===== src/rtl/didactic_rst_pkg.sv =====
// Shared types for the SoC reset sequencer: FSM state encoding and counter sizing helper.
package didactic_rst_pkg;

  typedef enum logic [1:0] {
    HOLD    = 2'd0,
    STABLE  = 2'd1,
    STRETCH = 2'd2,
    RUN     = 2'd3
  } rst_state_e;

  localparam int LOCK_LOSS_W = 8;

  // Bits needed to count 0..n-1, never less than one.
  function automatic int cnt_w(input int n);
    return (n > 1) ? $clog2(n) : 1;
  endfunction

endpackage


===== src/rtl/btn_debounce.sv =====
// Board reset button synchronizer plus debouncer: the level is accepted only after it
// has been held for DEBOUNCE_CYCLES consecutive cycles.
module btn_debounce
  import didactic_rst_pkg::*;
#(
  parameter int SYNC_STAGES     = 2,
  parameter int DEBOUNCE_CYCLES = 8000
) (
  input  logic clk_in,
  input  logic reset,
  input  logic btn_async,
  output logic btn_db
);

  localparam int             DW      = cnt_w(DEBOUNCE_CYCLES);
  localparam logic [DW-1:0]  DB_LAST = DW'(DEBOUNCE_CYCLES - 1);

  logic [SYNC_STAGES-1:0] sync;
  logic [DW-1:0]          cnt;
  logic                   btn_s;

  assign btn_s = sync[SYNC_STAGES-1];

  always_ff @(posedge clk_in) begin
    if (reset) begin
      sync   <= '0;
      cnt    <= '0;
      btn_db <= 1'b0;
    end else begin
      sync <= {sync[SYNC_STAGES-2:0], btn_async};
      // Any cycle agreeing with the accepted level restarts the hold timer.
      if (btn_s == btn_db) begin
        cnt <= '0;
      end else if (cnt == DB_LAST) begin
        btn_db <= btn_s;
        cnt    <= '0;
      end else begin
        cnt <= cnt + 1'b1;
      end
    end
  end

endmodule


===== src/rtl/pll_reset_sequencer.sv =====
// Holds the SoC core in reset until the PLL has been locked and stable, then releases it
// after a minimum-width stretch; lock loss or a debounced button press re-asserts reset.
module pll_reset_sequencer
  import didactic_rst_pkg::*;
#(
  parameter int SYNC_STAGES        = 2,
  parameter int LOCK_STABLE_CYCLES = 1024,
  parameter int RST_MIN_CYCLES     = 16,
  parameter int DEBOUNCE_CYCLES    = 8000
) (
  input  logic                   clk_in,
  input  logic                   reset,
  input  logic                   pll_locked,
  input  logic                   ext_rst_btn,
  output logic                   soc_rst,
  output logic                   ready,
  output logic [LOCK_LOSS_W-1:0] lock_loss_cnt,
  output logic [1:0]             state_o
);

  localparam int            CW          = cnt_w((LOCK_STABLE_CYCLES > RST_MIN_CYCLES) ?
                                                LOCK_STABLE_CYCLES : RST_MIN_CYCLES);
  localparam logic [CW-1:0] STABLE_LAST = CW'(LOCK_STABLE_CYCLES - 1);
  localparam logic [CW-1:0] STRETCH_LAST = CW'(RST_MIN_CYCLES - 1);

  rst_state_e             state;
  logic [CW-1:0]          cnt;
  logic [SYNC_STAGES-1:0] lock_sync;
  logic                   locked_s;
  logic                   btn_db;

  assign locked_s = lock_sync[SYNC_STAGES-1];
  assign state_o  = state;

  btn_debounce #(
    .SYNC_STAGES    (SYNC_STAGES),
    .DEBOUNCE_CYCLES(DEBOUNCE_CYCLES)
  ) u_btn_debounce (
    .clk_in   (clk_in),
    .reset    (reset),
    .btn_async(ext_rst_btn),
    .btn_db   (btn_db)
  );

  always_ff @(posedge clk_in) begin
    if (reset) lock_sync <= '0;
    else       lock_sync <= {lock_sync[SYNC_STAGES-2:0], pll_locked};
  end

  // soc_rst/ready are loaded alongside every state change so they never lag the state.
  always_ff @(posedge clk_in) begin
    if (reset) begin
      state         <= HOLD;
      cnt           <= '0;
      soc_rst       <= 1'b1;
      ready         <= 1'b0;
      lock_loss_cnt <= '0;
    end else begin
      case (state)
        HOLD: begin
          if (locked_s) begin
            state <= STABLE;
            cnt   <= '0;
          end
        end
        STABLE: begin
          if (!locked_s) begin
            state <= HOLD;
          end else if (cnt == STABLE_LAST) begin
            state <= STRETCH;
            cnt   <= '0;
          end else begin
            cnt <= cnt + 1'b1;
          end
        end
        STRETCH: begin
          if (!locked_s) begin
            state <= HOLD;
          end else if (cnt != STRETCH_LAST) begin
            cnt <= cnt + 1'b1;
          end else if (!btn_db) begin
            state   <= RUN;
            soc_rst <= 1'b0;
            ready   <= 1'b1;
          end
        end
        RUN: begin
          if (!locked_s) begin
            state   <= HOLD;
            soc_rst <= 1'b1;
            ready   <= 1'b0;
            if (lock_loss_cnt != '1) lock_loss_cnt <= lock_loss_cnt + 1'b1;
          end else if (btn_db) begin
            state   <= STRETCH;
            cnt     <= '0;
            soc_rst <= 1'b1;
            ready   <= 1'b0;
          end
        end
        default: begin
          state   <= HOLD;
          soc_rst <= 1'b1;
          ready   <= 1'b0;
        end
      endcase
    end
  end

endmodule


===== config.mk =====
export PLATFORM = ihp-sg13g2
export DESIGN_NAME = pll_reset_sequencer
export DESIGN_NICKNAME = d
export VERILOG_FILES = /design/src/rtl/didactic_rst_pkg.sv /design/src/rtl/btn_debounce.sv /design/src/rtl/pll_reset_sequencer.sv
export SDC_FILE = /design/constraint.sdc
export NUM_CORES = 1
export LEC_CHECK = 0
export BUFFER_PORTS_ARGS = -buffer_cell sg13g2_buf_2
export CAP_MARGIN = 15
export CORE_ASPECT_RATIO = 0.75
export CORE_MARGIN = 24
export CORE_UTILIZATION = 40
export CTS_CLUSTER_SIZE = 6
export DETAILED_ROUTE_END_ITERATION = 6
export PLACE_DENSITY = 0.66
export SLEW_MARGIN = 10
export SYNTH_ARGS = -nofsm -noshare
export SYNTH_HDL_FRONTEND = slang
export SYNTH_SLANG_ARGS = --single-unit
export TNS_END_PERCENT = 100

===== constraint.sdc =====
create_clock -name clk_in -period 3 [get_ports clk_in]
set_input_delay 0.6 -clock clk_in [delete_from_list [all_inputs] [get_ports clk_in]]
set_output_delay 0.6 -clock clk_in [all_outputs]
set_load 0.005 [all_outputs]

[Yosys cells after proc, flatten, opt, wreduce, memory -nomap -nowiden]
Index checks and enable logic that the tools add are counted.
Storage, ports and cells
  flip-flop bits (word level): 40
  latch bits: 0
  memory bits (writable): 0
  ROM bits: 0
  word-level logic and storage cells: 71
  memories kept: 0
Cells by class
  add/sub/neg operators: 3
  multiply operators: 0
  div/mod/pow operators: 0
  $lt $le $gt $ge: 0
  eq/ne operators: 20
  shift operators: 0
  muxes and demuxes: 29
  bitwise operators: 2
  reductions and logical operators: 8
Operators by type and width (number)
  $mux W10: 7
  $pmux W10 S4: 1
  $mux W2: 8
  $ne A2 B2 Y1 const B: 7
  $add A13 B1 Y13 const B: 1
  $eq A13 B13 Y1 const B: 1
  $add A10 B1 Y10 const B: 1
  $eq A10 B10 Y1 const B: 1
  $mux W1: 10
  $ne A10 B4 Y1 const B: 1
  $reduce_and A5 Y1: 2
  $ne A3 B3 Y1 const B: 3
  $add A8 B1 Y8 const B: 1
  $ne A8 B8 Y1 const B: 1
  $pmux W2 S4: 1
  $reduce_and A6 Y1: 1
  $eq A2 B2 Y1 const B: 2
  $pmux W1 S2: 2
  $ne A3 B2 Y1 const B: 1
  $reduce_and A3 Y1: 1
  $reduce_or A3 Y1: 1
  $eq A2 B1 Y1 const B: 1
  $logic_not A2 Y1: 1
  $ne A2 B1 Y1 const B: 1
  4 further kinds: 5

[Logic depth before layout (Yosys ltp)]
Gate-level depths: netlist of run 1.
  depth in word-level cells: 4
  depth in mapped cells: 6
  mapped depth without buffers: 4

[Cells and area by module]
A second synthesis of run 1 with hierarchy kept.
Second synthesis, totals
  cell total of the unflattened synthesis: 222
  area total of the unflattened synthesis: 3772.1 um^2
By module, submodules not included
  pll_reset_sequencer: times used 1, cells each 151, area an instance 2366.0 um^2, seq. area each 1175.7 um^2
  btn_debounce: times used 1, cells each 71, area an instance 1406.2 um^2, seq. area each 783.8 um^2

[Least setup slack after synthesis of run 1]
Ideal clock, no wire load.
  path type: input-to-reg
  start: input reset
  end: register u_btn_debounce.cnt[3]
  setup time: 0.121 ns
  arrival: 1.198 ns
  setup slack: 1.681 ns
  cell stages on the path: 6
  buffers on the path: 2
  path through: buf_1 -> inv_1 -> nand2_1 -> a21o_1 -> buf_2 -> nor2_1
On the way
  longest elaborated chain between the ends: 1
Ends and longest elaborated chain
  from (decl): RTL line pll_reset_sequencer.sv:12  | input logic reset,
  $reduce_or A3 Y1 (no source line)
  to (signal assigned): RTL line btn_debounce.sv:38  | cnt <= cnt + 1'b1;
  to (decl): RTL line btn_debounce.sv:19  | logic [DW-1:0] cnt;
Every way passes these cells.
A chain may end at the register's enable or synchronous reset.

[Worst setup path after layout of run 1]
  start: register state[1] (netlist: state_o[1])
  end: register lock_loss_cnt[5]
On the way
  longest elaborated chain between the ends: 2
Ends and longest elaborated chain
  from (decl): RTL line pll_reset_sequencer.sv:26  | rst_state_e state;
  from (signal assigned): RTL line pll_reset_sequencer.sv:53  | state <= HOLD;
  from (signal assigned): RTL line pll_reset_sequencer.sv:62  | state <= STABLE;
  from (signal assigned): RTL line pll_reset_sequencer.sv:68  | state <= HOLD;
  $eq A2 B2 Y1: RTL line pll_reset_sequencer.sv:59  | case (state)
  $reduce_and A3 Y1 (no source line)
  to (signal assigned): RTL line pll_reset_sequencer.sv:92  | if (lock_loss_cnt != '1) lock_loss_cnt <= lock_loss_cnt + 1'b1;
  to (decl): RTL line pll_reset_sequencer.sv:17  | output logic [LOCK_LOSS_W-1:0] lock_loss_cnt,
Every way passes these cells.

==> flow_metrics.tcl, run 1 <==
set metrics [dict create \
    worstSetupEndpointType "register" \
    portBuffers 15 \
    timing.fmax_mhz 742 \
    routedLengthmetal2_um 3020 \
    fillers 585 \
    finalCritPeriodShare_pct 45.0 \
    drv_fanout 0 \
    tritoncts "done" \
    synth_cells 243 \
    first_iter_violations 117 \
    fin_area_um2 4490 \
    placed_cell_area_um2 4360 \
    cts.sinks 40 \
    ff_latch_area_um2 1960 \
    ir_worst_vdd_mv 2.34 \
    overflow 0 \
    cap_violations 0 \
    cts.htree.levels 3 \
    power_leakage_nw 331 \
    synth_ff_type "dfrbpq_1" \
    ys_seq_area_share_pct 49.0 \
    antenna_found_initial 0 \
    core.rowCount 22 \
    drv_slew 0 \
    skew_ps 8.48 \
    core_um2 9580 \
    grt_pass1_wl_um 10500 \
    cts_buffers 9 \
    clockBufferDepth 2 \
    synth_top_cell_by_area "dfrbpq_1" \
    n_antenna_cell 0 \
    rsz0062_at_grt "false" \
    grt_pass1_vias 1867 \
    relSlewSlack_pct 84.6 \
    setup_violations 0 \
    cp_max_fo 8 \
    die_h_um 135 \
    worstMarginPinSlew_ps 386 \
    area_growth_pct 12.3 \
    synth_seq_cells 40 \
    fin_crit_ps 1350 \
    postCtsSetupRepairBufs 0 \
    cp-start-kind "register" \
    tns_ps 0 \
    drcViolationCount 0 \
    dp.final_hpwl_um 4890 \
    drtAntennaViolNets 0 \
    drt-total-wl_um 6330 \
    viasPerCell 5.79 \
    holdPathStages 1 \
    clk_latency_ps 230 \
    die_w_um 163 \
    synth_top_area_share_pct 49.0 \
    place_congestion 0.484 \
    dieArea_um2 22000 \
    grt_max_degree 9 \
    ioPinCount 16 \
    ys_top_cells_by_area "dfrbpq_1 49%, nor2_1 5.1%, xnor2_1 3.3%, a21oi_1 3.2%, o21ai_1 3.2%" \
    cts-resized-gates 0 \
    start_util_pct 41.7 \
    p_per_area_nw_per_um2 217 \
    hold_viol_final 0 \
    syn_area_per_cell_um2 16.5 \
    synth.most_common_cell "dfrbpq_1" \
    status "finished, final reports clean" \
    vias 1773 \
    grt_usage_pct 4.24 \
    dr.pass1.iters 4 \
    required_ps 3110 \
    min-delay-path-class "register to register" \
    multi_input_area_um2 1850 \
    critPathArrivalTime_ps 1460 \
    taps 0 \
    ctsRootBufferMaster "buf_4" \
    wire_per_inst_um 20.7 \
    nets 312 \
    synth_cell_types 33 \
    ys_warn_count 1 \
    reg2regPathDepth 5 \
    cts.clk_slew.worst_paths_ps 40 \
    cts-hold-fix-buffers 0 \
    wl_metal3_um 3230 \
    syn_area_um2 4000 \
    critPathKind "register to register" \
    drive_gt1_share_pct 8.82 \
    wl_metal4_um 84 \
    synth_common_cells "40 x dfrbpq_1, 28 x nor2_1, 14 x a21oi_1, 14 x o21ai_1, 13 x nand2_1" \
]
==> kinds of logic (layout without fill, tap and decap cells) <==
group	count (synthesis)	after routing	synth area share [%]
AO/OA/AOI/OAI	40	40	10.3
XOR/XNOR	14	14	5.08
buffers and inverters	20	44	4.67
flip-flops	40	40	49.0
multiplexers	4	4	1.81
other	1	40	0.181
AND/OR/NAND/NOR	124	124	28.9
==> worst max-delay path, cell delays in order (launching register included) <==
cell and delay, ps:
dfrbpq_1 220, buf_1 170, and2_2 170, nand4_1 290, nor3_1 180, mux2_1 190
==> state kept, by name, indices dropped and copies added (netlist names) <==
register	flops
u_btn_debounce.cnt	13
cnt	10
lock_loss_cnt	8
lock_sync	2
state_o	2
u_btn_debounce.sync	2
ready	1
soc_rst	1
u_btn_debounce.btn_db	1
==> layout make-up <==
type | instances | share of cell area [%]
tie cells | 40 | 6.47
inverters | 10 | 1.21
repair buffers | 25 | 4.65
clock buffers | 9 | 2.91
multi-input cells | 182 | 41.1
flip-flops and latches | 40 | 43.7
==> cells in the final DEF, fill, tap and decap left out, types with 6 or more instances in the layout <==
cell type	Yosys	routed
nand2b_1	9	9
and2_1	9	9
nor3_1	12	12
nand2_1	13	13
buf_1	5	10
xnor2_1	9	9
buf_2	3	15
o21ai_1	14	14
nor2b_1	10	10
dfrbpq_1	40	40
a21oi_1	14	14
buf_4	0	9
nor2_1	28	28
nand3_1	6	6
inv_1	10	10
nand4_1	10	10
tiehi	1	40
==> power breakdown <==
part	total, mW	switching, mW	internal, mW
sequential	0.723	0.00180	0.721
combinational	0.0222	0.0156	0.00654
clock	0.227	0.117	0.110
total	0.972	0.135	0.837
==> routing by layer <==
layer	global-route usage, %	part of all wire, %	vias up
Metal1	-	-	967
Metal2	9.15	48	781
Metal3	7.92	51	25
Metal4	0	1.3	0
Metal5	0	0	-
==> worst paths after layout <==
kind	to	slack, ps	start
max	lock_loss_cnt[5]	1650	state_o[1]
min	lock_sync[1]	260	lock_sync[0]
max reg2reg	lock_loss_cnt[5]	1650	state_o[1]
min reg2reg	lock_sync[1]	260	lock_sync[0]
==> per-stage QoR <==
| stage | hold slack (ps) | setup WS (ps) | utilization (%) | cells | power, mW |
|---|---|---|---|---|---|
| after floorplan | 246 | 1680 | - | 282 | 0.748 |
| after global placement | 250 | 1530 | 45.5 | 297 | 0.753 |
| after detailed placement | 252 | 1490 | 45.5 | 297 | 0.753 |
| after CTS | 262 | 1640 | 46.9 | 306 | 0.980 |
| after global routing | 275 | 1510 | 46.9 | 306 | 1.00 |
| final | 257 | 1650 | 46.9 | 306 | 0.972 |
Power figures use the tool's default switching activity.
==> run 2: changes to the inputs <==
--- a/config.mk
+++ b/config.mk
@@ -5,6 +5,7 @@
 export SDC_FILE = /design/constraint.sdc
 export NUM_CORES = 1
 export LEC_CHECK = 0
+export ABC_AREA = 1
 export BUFFER_PORTS_ARGS = -buffer_cell sg13g2_buf_2
 export CAP_MARGIN = 15
 export CORE_ASPECT_RATIO = 0.75
@@ -12,7 +13,7 @@
 export CORE_UTILIZATION = 40
 export CTS_CLUSTER_SIZE = 6
 export DETAILED_ROUTE_END_ITERATION = 6
-export PLACE_DENSITY = 0.66
+export PLACE_DENSITY = 0.69
 export SLEW_MARGIN = 10
 export SYNTH_ARGS = -nofsm -noshare
 export SYNTH_HDL_FRONTEND = slang
==> constraint.sdc (replaced) <==
create_clock -name clk_in -period 1.15 [get_ports clk_in]
set_input_delay 0.23 -clock clk_in [delete_from_list [all_inputs] [get_ports clk_in]]
set_output_delay 0.23 -clock clk_in [all_outputs]
set_load 0.005 [all_outputs]
==> flow_metrics.tcl, run 2 <==
set metrics [dict create \
    synth.most_common_cell "dfrbpq_1" \
    cap_violations 0 \
    start_util_pct 41.6 \
    drtAntennaViolNets 0 \
    p_per_area_nw_per_um2 641 \
    ys_seq_area_share_pct 54.2 \
    setup_violations 14 \
    syn_area_per_cell_um2 15.3 \
    synth_cells 237 \
    worstSetupEndpointType "register" \
    syn_area_um2 3620 \
    ir_worst_vdd_mv 5.58 \
    drv_fanout 0 \
    skew_ps 5.35 \
    largest_reg_flops 13 \
    synth_top_area_share_pct 54.2 \
    viasPerCell 5.15 \
    place_congestion 0.471 \
    nets 352 \
    vias 1781 \
    dr.pass1.iters 4 \
    largest_register "u_btn_debounce.cnt" \
    ys_top_cells_by_area "dfrbpq_1 54%, nor2_1 7.0%, nor3_1 4.8%, inv_1 4.7%, nand2_1 4.6%" \
    power_mw 3.02 \
    clockBufferDepth 2 \
    ctsRootBufferMaster "buf_4" \
    core.rowCount 21 \
    grt_usage_pct 3.94 \
    fin_util_pct 54.3 \
    dp_cells 318 \
    finalCritPeriodShare_pct 104 \
    cts.htree.levels 3 \
    status "complete, but fails checks" \
    cp_max_fo 5 \
    grt_pass1_wl_um 9140 \
    violations "setup timing" \
    dp.final_hpwl_um 4160 \
    worstMarginPinSlew_ps 210 \
    antenna_found_initial 0 \
    hold_viol_final 0 \
    required_ps 1250 \
    critPathArrivalTime_ps 1300 \
    setup_ws_ps -46.6 \
    timing.fmax_mhz 836 \
    dieArea_um2 20600 \
    taps 0 \
    relSlewSlack_pct 91.6 \
    portBuffers 15 \
    synth_cell_types 24 \
    ioPinCount 16 \
    tritoncts "done" \
    fillers 498 \
    grt_pass1_vias 1696 \
    fin_crit_ps 1200 \
    final_common_cell "tiehi" \
    cp-start-kind "register" \
    area_growth_pct 30.4 \
    die_h_um 130 \
    drive_gt1_share_pct 23.1 \
    grt_max_degree 9 \
    synth_common_cells "40 x dfrbpq_1, 35 x nor2_1, 31 x inv_1" \
    synth_seq_cells 40 \
    drv_slew 0 \
    instances_no_fill 346 \
    synth_ff_type "dfrbpq_1" \
    die_w_um 158 \
    overflow 0 \
    critPathKind "register to register" \
    drcViolationCount 0 \
    clk_latency_ps 230 \
    cts.clk_slew.worst_paths_ps 40 \
    drt-total-wl_um 6040 \
    n_antenna_cell 0 \
    core_um2 8690 \
    first_iter_violations 115 \
    cts_buffers 9 \
    largest_registers "u_btn_debounce.cnt (13), cnt (10), lock_loss_cnt (8)" \
    cts-hold-fix-buffers 0 \
    synth_top_cell_by_area "dfrbpq_1" \
    cts.sinks 40 \
    rsz0062_at_grt "true" \
    wire_per_inst_um 17.5 \
    pre_cts_slack_ps -39.4 \
    ys_warn_count 1 \
    layout_common_cells "40 x tiehi, 39 x buf_1, 37 x dfrbpq_1" \
    power_leakage_nw 266 \
    min-delay-path-class "input pin to register" \
]
run 2: changes by cell type after synthesis, moves of 5 or more:
cell / change
nand4_1: -7
nor2_1: +7
and2_1: -7
nand3_1: +9
inv_1: +21
nand2_1: +10
a221oi_1: -5
a21o_1: -5
nand2b_1: -8
xnor2_1: -7
nor3_1: +7
run 2: worst paths after layout:
path	startpoint	to	slack (ps)	cells after the start
max	cnt[0]	cnt[4]	-50	12
min	reset	u_btn_debounce.sync[1]	150	2
max reg2reg	cnt[0]	cnt[4]	-50	12
min reg2reg	u_btn_debounce.sync[0]	u_btn_debounce.sync[1]	260	1
run 2: final cells by class:
| cell class | count | area (um2) | share of cell area, % |
|---|---|---|---|
| Sequential cell | 40 | 1970 | 41.7 |
| Multi-Input combinational cell | 161 | 1560 | 33.0 |
| Timing Repair Buffer | 63 | 579 | 12.3 |
| Tie cell | 40 | 290 | 6.15 |
| Inverter | 33 | 194 | 4.12 |
| Clock buffer | 9 | 131 | 2.77 |
run 2: per-layer routing:
| metal | vias up | global-route usage, % | wire (um) |
|---|---|---|---|
| Metal5 | - | 0 | 0 |
| Metal4 | 0 | 0 | 156 |
| Metal3 | 37 | 7.05 | 2700 |
| Metal2 | 753 | 8.83 | 3180 |
| Metal1 | 991 | - | - |
run 2: stage by stage:
step	TNS (ps)	hold WS (ps)	cell area [um2]
2_1_floorplan	0	246	3900
3_3_place_gp	-15.3	248	4250
3_5_place_dp	-54.8	249	4250
4_1_cts	-81.8	139	4420
5_1_grt	-2120	121	4720
6_report	-317	146	4720
run 2: repair_timing:
| item | in CTS | in global routing |
|---|---|---|
| setup buffers | 2 | 18 |
| pin swaps | 3 | 19 |
| resized for setup | 6 | 34 |
| setup endpoints to repair | 11 | 26 |
run 2: kinds of logic (layout without fill, tap and decap cells):
| kind of cell | count (synthesis) | in the layout | synth area share, % |
|---|---|---|---|
| compound gates | 34 | 34 | 8.67 |
| simple gates | 124 | 124 | 30.3 |
| other cells | 1 | 40 | 0.201 |
| flops | 40 | 40 | 54.2 |
| buf+inv | 35 | 105 | 5.47 |
| xor+xnor | 3 | 3 | 1.20 |
run 2: power breakdown:
| part | internal [mW] | switching, mW | total, mW |
|---|---|---|---|
| clock network | 0.286 | 0.299 | 0.585 |
| registers | 1.96 | 0.0261 | 1.99 |
| logic | 0.197 | 0.255 | 0.452 |
| total | 2.44 | 0.579 | 3.02 |
run 2: worst max-delay path: stages (launching register included):
cell,delay [ps]
dfrbpq_2,200
nand2_2,60
nor3_2,140
buf_2,120
inv_2,30
nor2_2,60
nand2_2,50
nor2_2,50
nor2b_2,60
buf_8,90
o21ai_1,60
a22oi_1,90
nor2_1,60
